**config.mk**
```make
export PLATFORM = ihp-sg13g2
export DESIGN_NAME = div16_seq
export DESIGN_NICKNAME = d
export VERILOG_FILES = /design/src/rtl/div16_pkg.sv /design/src/rtl/div16_seq_sub16.sv /design/src/rtl/div16_seq.sv
export SDC_FILE = /design/constraint.sdc
export NUM_CORES = 1
export LEC_CHECK = 0
export BUFFER_PORTS_ARGS = -buffer_cell sg13g2_buf_2
export CAP_MARGIN = 10
export CORE_ASPECT_RATIO = 0.9
export CORE_UTILIZATION = 27
export DETAILED_ROUTE_END_ITERATION = 10
export RECOVER_POWER = 50
export SYNTH_ARGS = -nofsm -noshare
export SYNTH_HDL_FRONTEND = slang
export SYNTH_SLANG_ARGS = --single-unit
```
**constraint.sdc**
```tcl
create_clock -name clk -period 2.5 [get_ports clk]
set_input_delay 0.5 -clock clk [delete_from_list [all_inputs] [get_ports clk]]
set_output_delay 0.5 -clock clk [all_outputs]
set_load 0.01 [all_outputs]
```
**src/rtl/div16_pkg.sv**
```systemverilog
// div16_pkg: shared state encodings and iteration constants for the sequential divider
package div16_pkg;
  typedef enum logic [1:0] {IDLE = 2'd0, RUN = 2'd1, DONE = 2'd2} state_t;
  localparam int ITERATIONS = 16;
  localparam int CNT_W = 4;
endpackage

```
**src/rtl/div16_seq_sub16.sv**
```systemverilog
// Sub16: 16-bit subtractor, carry high when a >= b (no borrow)
module Sub16 (
  input  logic [15:0] a,
  input  logic [15:0] b,
  output logic [15:0] o,
  output logic        carry
);
  logic [16:0] diff;
  assign diff = {1'b0, a} - {1'b0, b};
  assign o = diff[15:0];
  assign carry = ~diff[16];
endmodule

```
**src/rtl/div16_seq.sv**
```systemverilog
// div16_seq: 16-bit unsigned restoring divider, one quotient bit per clock
module div16_seq
  import div16_pkg::*;
#(
  parameter logic [15:0] DBZ_QUOTIENT = 16'hFFFF
) (
  input  logic        clk,
  input  logic        rst,
  input  logic        start,
  input  logic [15:0] dividend,
  input  logic [15:0] divisor,
  output logic        busy,
  output logic        done,
  output logic [15:0] quotient,
  output logic [15:0] remainder,
  output logic        dbz
);
  state_t state;
  logic [15:0] q, r, d, o, r_next, q_next;
  logic [CNT_W-1:0] cnt;
  logic [16:0] s;
  logic carry, take;
  assign s = {r, q[15]};
  Sub16 u_sub (.a(s[15:0]), .b(d), .o(o), .carry(carry));
  // s[16] set means the shifted remainder already exceeds any 16-bit divisor
  assign take = s[16] | carry;
  assign r_next = take ? o : s[15:0];
  assign q_next = {q[14:0], take};
  always_ff @(posedge clk) begin
    if (rst) begin
      state <= IDLE;
      busy <= 1'b0;
      done <= 1'b0;
      quotient <= '0;
      remainder <= '0;
      dbz <= 1'b0;
      q <= '0;
      r <= '0;
      d <= '0;
      cnt <= '0;
    end else begin
      case (state)
        IDLE: begin
          if (start && divisor != '0) begin
            q <= dividend;
            r <= '0;
            d <= divisor;
            cnt <= '0;
            busy <= 1'b1;
            state <= RUN;
          end else if (start) begin
            quotient <= DBZ_QUOTIENT;
            remainder <= dividend;
            dbz <= 1'b1;
            busy <= 1'b1;
            done <= 1'b1;
            state <= DONE;
          end
        end
        RUN: begin
          r <= r_next;
          q <= q_next;
          cnt <= cnt + CNT_W'(1);
          if (cnt == CNT_W'(ITERATIONS - 1)) begin
            quotient <= q_next;
            remainder <= r_next;
            dbz <= 1'b0;
            done <= 1'b1;
            state <= DONE;
          end
        end
        DONE: begin
          done <= 1'b0;
          busy <= 1'b0;
          state <= IDLE;
        end
        default: state <= IDLE;
      endcase
    end
  end
endmodule

```
Yosys cells after proc, flatten, opt, wreduce, memory -nomap -nowiden
Cells that the tools add are included.
{ "totals": {"regBits": 89, "latchBits": 0, "ram_bits": 0, "rom_bits": 0, "out_inout_bits": 35, "wordCells": 61, "mem_count": 0} }
{ "op_classes": {"add_sub_neg": 2, "multipliers": 0, "div_mod_pow": 0, "n_lt_le_gt_ge": 0, "eq_ne": 8, "shifts": 0, "mux": 27, "bitwise": 2, "n_reduce_logical": 12} }
{ "op_table": {"columns": ["cell", "n"], "rows": [
  ["2-to-1 mux 16 bit", 9],
  ["one-hot mux 16 bit (2 select lines)", 4],
  ["subtractor 16 x 16 -> 17 bit", 1],
  ["nonzero test 16 bit", 1],
  ["inequality test 2 bit, second input constant", 4],
  ["one-hot mux 4 bit (2 select lines)", 1],
  ["AND reduction 2 bit", 4],
  ["AND reduction 4 bit", 2],
  ["2-to-1 mux 2 bit", 3],
  ["2-to-1 mux 1 bit", 5],
  ["adder 4 x 1 -> 4 bit, second input constant", 1],
  ["equality test 4 bit, second input constant", 1],
  ["2-to-1 mux 4 bit", 1],
  ["one-hot mux 1 bit (2 select lines)", 2],
  ["one-hot mux 2 bit (2 select lines)", 1],
  ["nonzero test 2 bit", 2],
  ["inequality test 3 bit, second input constant", 1],
  ["one-hot mux 1 bit (3 select lines)", 1],
  ["nonzero test 3 bit", 1],
  ["equality test 2 x 1 -> 1 bit, second input constant", 1],
  ["equality test 2 bit, second input constant", 1],
  ["zero test 2 bit", 1],
  ["logical AND 1 bit", 1],
  ["NOT 1 bit", 1],
  ["bitwise OR 1 bit", 1]
]} }

Longest topological paths before layout
Gate-level depths: netlist (run 1).
{ "depth": {"depth_word": 6, "mapped_depth": 13} }

Hierarchy
From an unflattened synthesis (run 1), not the netlist that was laid out.
{ "unflattened": {"cells_unflattened": 617, "hier_area_um2": 9895.5} }
{ "modules_own_cells": {"columns": ["mod", "n_inst", "cells_each", "area_per_inst_um2", "seq_area_each_um2"], "rows": [
  ["div16_seq", 1, 475, 8389.7, 4360.0],
  ["Sub16", 1, 142, 1505.8, 0.0]
]} }

Worst setup path before layout (run 1)
OpenSTA, ideal clock, no wires.
{ "synth_path": {"kind": "flip-flop to flip-flop", "from": "register d[1]", "to": "register remainder[14]", "arrival_ns": 1.756, "required_ns": 2.373, "path_slack_ns": 0.617, "path_stages_with_launch": 13, "period_less_slack_ns": 1.883, "cell_sequence": "dfrbpq_1 -> nand2b_1 -> a221oi_1 -> or4_1 -> nand3_1 -> o21ai_1 -> a221oi_1 -> buf_4 -> or3_1 -> buf_4 -> nor3_2 -> mux2_1 -> a21oi_1"} }
{ "synth_between": {"elab_chain_cells": 6} }
{ "synth_lines": {"columns": ["item", "line_no", "rtl"], "rows": [
  ["from (decl)", "div16_seq.sv:19", "logic [15:0] q, r, d, o, r_next, q_next;"],
  ["from (signal assigned)", "div16_seq.sv:47", "d <= divisor;"],
  ["subtractor 16 x 16 -> 17 bit (*)", "div16_seq_sub16.sv:9", "assign diff = {1'b0, a} - {1'b0, b};"],
  ["NOT 1 bit", "div16_seq_sub16.sv:11", "assign carry = ~diff[16];"],
  ["bitwise OR 1 bit", "div16_seq.sv:26", "assign take = s[16] | carry;"],
  ["2-to-1 mux 16 bit (*)", "div16_seq.sv:27", "assign r_next = take ? o : s[15:0];"],
  ["2-to-1 mux 16 bit (*)", "div16_seq.sv:64", "if (cnt == CNT_W'(ITERATIONS - 1)) begin"],
  ["one-hot mux 16 bit (2 select lines) (*)", "div16_seq.sv:42", "case (state)"],
  ["to (signal assigned)", "div16_seq.sv:53", "remainder <= dividend;"],
  ["to (signal assigned)", "div16_seq.sv:66", "remainder <= r_next;"],
  ["to (decl)", "div16_seq.sv:15", "output logic [15:0] remainder,"]
]} }
Mark *: on every way between the ends. The rest lies on a longest branch, timed or not. The select of a mux whose other input is x is not followed.
A chain may end at the register's enable or synchronous reset.

Worst setup path after layout (run 1)
{ "layout_path": {"from": "register d[11]", "to": "register remainder[11]"} }
Same word-level chain as after synthesis.

==> impl_metrics.tcl, run 1 <==
set metrics [dict create \
    outcome "complete, but fails checks" \
    violations "fanout limit" \
    p_seq_frac 0.511 \
    start_kind "flip-flop" \
    wl_per_cell_um 25.13 \
    r2r_start "d[11]" \
    route.metal3.wl_mm 9.360 \
    setup_tns_ns 0 \
    clock.fmax_mhz 436.4 \
    fp.dieH_um 214.0 \
    cts_tree "done" \
    clockBufferDepth 2 \
    taps 0 \
    overflow 0 \
    clockRootBuffer "buf_8" \
    ys_types 32 \
    numCtsBuffers 17 \
    dieArea_um2 50040 \
    drtIter0Drc 199 \
    switching_share 0.2086 \
    crit_arrival_ns 2.47 \
    endpoint_kind "flip-flop" \
    clock_skew_ns 0.01417 \
    min_period_over_period 0.9167 \
    ys_warn_count 1 \
    leakage_uw 1.470 \
    grt_max_degree 17 \
    critPathMaxFanout 8 \
    rsz0062_at_grt "no" \
    grt.total_usage 0.05641 \
    internal_power_uw 3272 \
    finalWeightedCongestion 0.4825 \
    drive_above_1_share 0.07282 \
    yosys-top-cells-area "dfrbpq_1 (45%), o21ai_1 (6.2%), nand2_1 (4.9%)" \
    place_hpwl_mm 16.68 \
    routed_wl_mm 20.71 \
    hp-start "busy" \
    syn-cell-area_um2 9609 \
    clock-sinks 89 \
    cts_resized 0 \
    min_path_type "flip-flop to flip-flop" \
    avgViaCountPerCell 5.646 \
    syn_avg_cell_area_um2 14.90 \
    hold_viol 0 \
    die_w_um 233.9 \
    relSlewSlack 0.8576 \
    cts.clk_slew.worst_paths_ns 0.03 \
    synth_sequential_area_ratio 0.4537 \
    power.density_nw_per_um2 357.4 \
    drv_fanout 1 \
    finalInstanceArea_um2 11570 \
    p_comb_frac 0.146 \
    rows 46 \
    maxCapViolations 0 \
    power.switching_uw 863.0 \
    crit_chain "nor2b_1 > o21ai_1 > a221oi_1 > and2_1 > o21ai_1 > a221oi_1 > or3_1 > buf_1 > nand3_1 > nand4_1 > a21o_1" \
    metal4_length_um 355 \
    syn2layout_area_growth_pct 20.43 \
    ant_nets 0 \
    io_pins 70 \
    start_util 0.2788 \
    ys_ff_latch 89 \
    coreArea_um2 34470 \
    cp.required_ns 2.68 \
    dr.pass1.iters 4 \
    postPlaceCellArea_um2 10850 \
    cts_setup_buffers 0 \
    drv_slew 0 \
    portBuffers 69 \
    ir_drop_mv 8.408 \
    fin_crit_ns 2.292 \
    cpPeakStageDelay_ns 0.35 \
    cts-htree-levels 4 \
    slowest_stage "a221oi_1" \
    setup_viol 0 \
    tightestPinTransition_ns 0.3570 \
    nFillCells 2319 \
    synth_top_area_share 0.4537 \
    holdBufCountCts 0 \
    synth_cells 645 \
    crit_start "d[11]" \
    wl_metal2_mm 10.94 \
    first_global_vias 4836 \
    remaining_drc_errors 0 \
    path_class "flip-flop to flip-flop" \
    nNetsFinal 854 \
    power_frac_clock 0.343 \
    grt_pass1_wl_mm 32.13 \
    synth_ff_type "dfrbpq_1" \
    holdWs_ns 0.3023 \
    vias 4652 \
    insertedDiodeCount 0 \
    yosysTopAreaCell "dfrbpq_1" \
    antenna_found_initial 0 \
    clock_latency_ns 0.30 \
]
[power by group through the flow]
stage / Combinational, uW / Clock (uW) / Sequential (uW)
after floorplan: 449 / 0 / 2110
after global placement: 597 / 0 / 2130
after detailed placement: 609 / 0 / 2130
after CTS: 612 / 1450 / 2120
after global routing: 674 / 1510 / 2130
final: 602 / 1420 / 2110
[synth_stat cells, types with 7 or more instances]
cell / number
dfrbpq_1: 89
o21ai_1: 66
nand2_1: 65
nor2_1: 57
buf_1: 49
nor3_1: 43
a21oi_1: 34
and2_1: 31
nand3_1: 28
nor2b_1: 24
mux2_1: 21
xnor2_1: 21
inv_1: 20
nand2b_1: 15
a221oi_1: 14
nor4_1: 13
a21o_1: 8
or2_1: 7
[worst paths after layout]
path                                      end  slack [ns]  cells after the start
worst max-delay path            remainder[11]        0.21                     11
worst min-delay path                     busy        0.30                      2
worst max register to register  remainder[11]        0.21                     11
worst min register to register           busy        0.30                      2
[flip-flops by register name, summed over array words and instances (netlist names)]
signal	count
d	16
remainder	16
cnt	4
dbz	1
q	16
quotient	16
r	16
done	1
state	2
busy	1
[logic make-up after synthesis]
group,synth area share
XOR/XNOR,0.03928
flip-flops,0.4537
AND/OR/NAND/NOR,0.2778
AO/OA/AOI/OAI,0.1310
multiplexers,0.03965
other,0.0007553
buffers and inverters,0.05778
[cell usage in the layout (no fill, tap or decap), types with 27 or more instances in the layout]
master and count:
and2_1 31, inv_1 27, buf_1 84, nand2_1 65
nor2_1 57, nand3_1 28, nor3_1 43, dfrbpq_1 89
buf_2 37, a21oi_1 34, tiehi 89, o21ai_1 66
[metal layers]
layer   global-route usage  part of all wire
Metal5                   0            0.0025
Metal2              0.1360              0.53
Metal4           0.0002645             0.017
Metal3             0.09381              0.45
[final cells by class]
| type | count | area [um2] | area share |
|---|---|---|---|
| clock buffers | 17 | 749.3 | 0.06475 |
| multi-input cells | 479 | 4687 | 0.4050 |
| flip-flops and latches | 89 | 4360 | 0.3768 |
| tie cells | 89 | 645.9 | 0.05582 |
| clock inverters | 7 | 38.10 | 0.003293 |
| inverters | 20 | 108.9 | 0.009407 |
| repair buffers | 123 | 983.4 | 0.08498 |
[critical path, delay by kind of cell (launching register included)]
kind                   cells  cell delay (ns)
AOI/OAI and AO/OA          5             0.89
DFF                        1             0.25
buffers and inverters      1             0.16
and+or+nand+nor            5             0.88
[metrics by stage]
step / power, uW / setup slack [ns] / cells / util
2_1_floorplan: 2560 / 0.6172 / 733 / -
3_3_place_gp: 2730 / 0.2822 / 800 / 0.3149
3_5_place_dp: 2743 / 0.2435 / 800 / 0.3149
4_1_cts: 4177 / 0.2235 / 824 / 0.3377
5_1_grt: 4304 / 0.02606 / 824 / 0.3357
6_report: 4136 / 0.2084 / 824 / 0.3357
No activity file was read; power rests on OpenSTA's default activity.
==> run 2, diff against run 1 <==
- ABC_AREA: unset -> 1
- SETUP_SLACK_MARGIN: unset -> 0.2
==> impl_metrics.tcl, run 2 <==
set metrics [dict create \
    outcome "complete, but fails checks" \
    violations "fanout limit" \
    ir_drop_mv 30.54 \
    remaining_drc_errors 0 \
    start_kind "flip-flop" \
    hold_viol 0 \
    rows 44 \
    setup_viol 0 \
    ys_top_cells_by_count "nand2_1 (97), o21ai_1 (97), dfrbpq_1 (89)" \
    holdWs_ns 0.3024 \
    ys_ff_latch 89 \
    clock.fmax_mhz 475.1 \
    syn2layout_area_growth_pct 23.78 \
    final_util 0.3434 \
    synth_compound_area_frac 0.1663 \
    clockRootBuffer "buf_8" \
    switching_share 0.2357 \
    ys_warn_count 1 \
    drtIter0Drc 226 \
    final_cells 802 \
    power.density_nw_per_um2 424.5 \
    insertedDiodeCount 0 \
    leakage_uw 1.323 \
    yosysTopAreaCell "dfrbpq_1" \
    nFillCells 2143 \
    avgViaCountPerCell 5.278 \
    maxCapViolations 0 \
    crit_arrival_ns 2.29 \
    internal_power_uw 3504 \
    nNetsFinal 832 \
    cts_tree "done" \
    dieArea_um2 46150 \
    synth_sequential_area_ratio 0.4996 \
    multi_input_area_um2 3774 \
    taps 0 \
    synth_top_area_share 0.4996 \
    endpoint_kind "flip-flop" \
    start_util 0.2775 \
    setup_tns_ns 0 \
    relSlewSlack 0.8946 \
    rsz0062_at_grt "no" \
    numCtsBuffers 17 \
    io_pins 70 \
    dp_cells 774 \
    p_seq_frac 0.507 \
    cts.clk_slew.worst_paths_ns 0.03 \
    grt_pass1_wl_mm 28.04 \
    drive_above_1_share 0.08229 \
    fp.dieH_um 205.6 \
    min_path_type "flip-flop to flip-flop" \
    drv_fanout 1 \
    vias 4233 \
    overflow 0 \
    postPlaceCellArea_um2 10060 \
    synth-simple-area-share 0.2245 \
    wl_per_cell_um 22.57 \
    power_frac_clock 0.308 \
    clockBufferDepth 2 \
    antenna_found_initial 0 \
    syn-cell-area_um2 8727 \
    layout_common_cells "nand2_1 (97), o21ai_1 (97), buf_1 (90)" \
    min_period_over_period 0.8418 \
    grt.total_usage 0.05359 \
    path_class "flip-flop to flip-flop" \
    yosys.area_share.xor_xnor 0.04158 \
    portBuffers 69 \
    fin_crit_ns 2.105 \
    grtUsagemetal4 0 \
    seq_area_um2 4360 \
    tightestPinTransition_ns 0.2643 \
    dr.pass1.iters 4 \
    yosys-mux-area-fraction 0 \
    cts-htree-levels 4 \
    clock_latency_ns 0.30 \
    power.switching_uw 1081 \
    grt.metal2_usage 0.1330 \
    coreArea_um2 31450 \
    die_w_um 224.5 \
    finalWeightedCongestion 0.4901 \
    use_metal3 0.08659 \
    grt_max_degree 17 \
    critPathMaxFanout 7 \
    synth_cells 606 \
    syn_avg_cell_area_um2 14.40 \
    cp.required_ns 2.68 \
    drv_slew 0 \
    clock_skew_ns 0.007523 \
    first_global_vias 4351 \
    place_hpwl_mm 14.56 \
    synth_ff_type "dfrbpq_1" \
    clock-sinks 89 \
    routed_wl_mm 18.10 \
    p_comb_frac 0.185 \
    ys_types 26 \
    synth_comb_area_leader "simple AND/OR/NAND/NOR gates" \
    finalInstanceArea_um2 10800 \
    ant_nets 0 \
    top_usage_layer "Metal2" \
    yosys-top-cells-area "dfrbpq_1 (50%), o21ai_1 (10%), nand2_1 (8.1%)" \
]
==> run 2: power by group through the flow <==
stage               combinational, uW  clock, uW  sequential, uW
floorplan                         560          0            2340
global placement                  873          0            2340
detailed placement                878          0            2350
CTS                               885       1450            2330
global route                      959       1500            2350
finish                            849       1410            2320
==> run 2: path summary, 6_finish.rpt <==
kind | startpoint | slack (ns) | to | depth (start not counted)
setup reg to reg | r[1] | 0.40 | remainder[5] | 22
setup / recovery | r[1] | 0.40 | remainder[5] | 22
hold / removal | quotient[3] | 0.30 | quotient[3] | 2
hold reg to reg | quotient[3] | 0.30 | quotient[3] | 2
==> run 2: layout make-up <==
type,count,area share
Tie cell,89,0.05979
Inverter,49,0.02486
Timing Repair Buffer,124,0.08952
Sequential cell,89,0.4036
Clock buffer,17,0.06937
Multi-Input combinational cell,427,0.3493
Clock inverter,7,0.003527
==> run 2: worst max-delay path, stage by stage (launching register included) <==
cell	delay [ns]
dfrbpq_1	0.22
xnor2_1	0.12
nor2b_2	0.13
nor2b_2	0.05
nand2_2	0.03
nand3_1	0.11
nand2_2	0.05
nand3_1	0.08
nand2_2	0.05
nand3_1	0.08
nand2_2	0.05
nand3_1	0.08
nand2_2	0.05
nand3_1	0.08
nand2_2	0.05
nand4_1	0.11
nand2_2	0.09
nor2_2	0.07
buf_1	0.16
nand2_1	0.06
o21ai_1	0.08
nor2_1	0.12
nor2_1	0.06
==> run 2: per-layer routing <==
metal   vias to the layer above  wire length, um
Metal5                        -                0
Metal4                        0              321
Metal3                       42             8081
Metal2                     1846             9697
Metal1                     2345                -
==> run 2: kinds of logic after synthesis <==
logic type,count (synthesis)
buffers and inverters,89
DFF,89
and+or+nand+nor,245
AOI/OAI and AO/OA,157
other,1
xor gates and xnor gates,25
==> run 2: through the flow <==
stage          total power [uW]  setup WS [ns]
2_1_floorplan              2899         0.6645
3_3_place_gp               3217        0.07602
3_5_place_dp               3225        0.04004
4_1_cts                    4661         0.3240
5_1_grt                    4802         0.1983
6_report                   4586         0.3954
==> run 2: timing repair <==
item | CTS | global route
resized for setup | 0 | 2
endpoints found under the setup margin | 0 | 28
hold buffers | 0 | 0
setup buffers | 0 | 4
==> run 3, diff against run 2 <==
- clock period: 2.5 -> 1.9 ns (I/O delays scaled with it)
==> impl_metrics.tcl, run 3 (synthesis gave the netlist of run 2 again) <==
set metrics [dict create \
    drv_slew 0 \
    dp_cells 797 \
    antenna_found_initial 0 \
    crit_chain "xnor2_1 > nor2b_2 > nor2b_2 > nand2_2 > nand3_1 > nand2_2 > buf_1 > buf_1 > buf_1 > buf_1 > buf_2 > buf_2 > buf_1 > buf_1 > buf_1 > buf_1 > buf_2 > buf_2 > nand2_2 > xor2_1 > o21ai_1 > buf_2 > nor2_1 > nor2_1" \
    setup_viol 33 \
    cp.required_ns 2.08 \
    clock-sinks 89 \
    crit_path_frequent_cell "buf_1" \
    wl_per_cell_um 22.28 \
    route.metal3.wl_mm 8.403 \
    cpPeakStageDelay_ns 0.19 \
    path_buf_inv 13 \
    drive_above_1_share 0.1205 \
    place_hpwl_mm 15.04 \
    maxCapViolations 0 \
    die_w_um 224.5 \
    cp_top_family "buffers and inverters" \
    remaining_drc_errors 0 \
    rows 44 \
    avgViaCountPerCell 5.200 \
    clock_skew_ns 0.004431 \
    finalWeightedCongestion 0.4942 \
    grt.total_usage 0.05616 \
    hold_viol 0 \
    start_util 0.2775 \
    nFillCells 2105 \
    grt_pass1_wl_mm 29.52 \
    ir_drop_mv 12.31 \
    violations "fanout limit, setup timing" \
    holdBufCountCts 0 \
    start_kind "flip-flop" \
    fin_crit_ns 2.064 \
    taps 0 \
    numCtsBuffers 17 \
    portBuffers 69 \
    wl_metal2_mm 10.23 \
    finalPower_uw 6318 \
    routed_wl_mm 19.05 \
    setup_tns_ns -3.731 \
    final_cells 855 \
    insertedDiodeCount 0 \
    cts.clk_slew.worst_paths_ns 0.03 \
    tightestPinTransition_ns 0.2403 \
    crit_arrival_ns 2.24 \
    grt_max_degree 17 \
    power.density_nw_per_um2 556.2 \
    whs_path_depth 3 \
    dieArea_um2 46150 \
    rsz0062_at_grt "yes" \
    r2r_cells 24 \
    ant_nets 0 \
    path_depth 24 \
    final.setup.worst_slack_ns -0.1644 \
    metal4_length_um 412 \
    clockBufferDepth 2 \
    clock.fmax_mhz 484.4 \
    path_class "flip-flop to flip-flop" \
    final_util 0.3611 \
    clock_latency_ns 0.30 \
    layout_common_cells "buf_1 (120), o21ai_1 (97), nand2_1 (90)" \
    cts-htree-levels 4 \
    rrSetupSlack_ns -0.16 \
    vias 4446 \
    syn2layout_area_growth_pct 30.15 \
    first_global_vias 4556 \
    fp.dieH_um 205.6 \
    io_pins 70 \
    clockRootBuffer "buf_8" \
    overflow 0 \
    multi_input_area_um2 3819 \
    coreArea_um2 31450 \
    drv_fanout 1 \
    endpoint_kind "flip-flop" \
    min_period_over_period 1.087 \
    slowest_stage "dfrbpq_2" \
    nNetsFinal 877 \
    layout_commonest_cell "buf_1" \
    critPathMaxFanout 2 \
    outcome "complete, but fails checks" \
    drtIter0Drc 249 \
    leakage_uw 1.299 \
    relSlewSlack 0.9042 \
    seq_area_um2 4364 \
    dr.pass1.iters 4 \
    cts_tree "done" \
    min_path_type "primary input to flip-flop" \
]
## run 3: per-stage QoR
stage | instance area [um2] | setup WS, ns | hold slack [ns]
4_1_cts | 11320 | -0.09212 | 0.2416
3_5_place_dp | 10320 | -0.1993 | 0.2831
6_report | 11360 | -0.1644 | 0.2552
5_1_grt | 11360 | -0.3669 | 0.2417
2_1_floorplan | 9382 | 0.08563 | 0.2793
3_3_place_gp | 10320 | -0.1855 | 0.2801
## run 3: worst paths after layout
check | start | end
worst min-delay path | divisor[1] | d[1]
worst min register to register | done | done
worst max-delay path | d[2] | remainder[6]
worst max register to register | d[2] | remainder[6]
## run 3: tightest hold or removal path, stage by stage
cell,delay (ns)
buf_2,0.06
inv_1,0.03
a21oi_1,0.05
## run 3: layout make-up
class	instances	area share
clock buffer	25	0.07109
clock inverter	7	0.003355
inverter	49	0.02364
tie	89	0.05687
multi-input combinational	427	0.3363
timing repair buffer	169	0.1246
sequential	89	0.3842
## run 3: power breakdown
part / switching (uW) / internal, uW / total (uW)
logic: 787 / 541 / 1330
clock network: 611 / 1320 / 1930
registers: 119 / 2940 / 3060
## run 3: routing by layer
layer / vias to the layer above / GRT usage / part of all wire
Metal3: 74 / 0.08960 / 0.44
Metal2: 1926 / 0.1409 / 0.54
Metal4: 0 / 0 / 0.022
Metal5: - / 0 / 0
Metal1: 2446 / - / -
## run 3: repair_timing
item / 4_1_cts / 5_1_grt
setup buffers: 16 / 10
cloned: 0 / 0
endpoints found under the hold margin: 0 / 0
pin swaps: 2 / 6
gates resized for setup: 9 / 14
setup endpoints to repair: 38 / 68
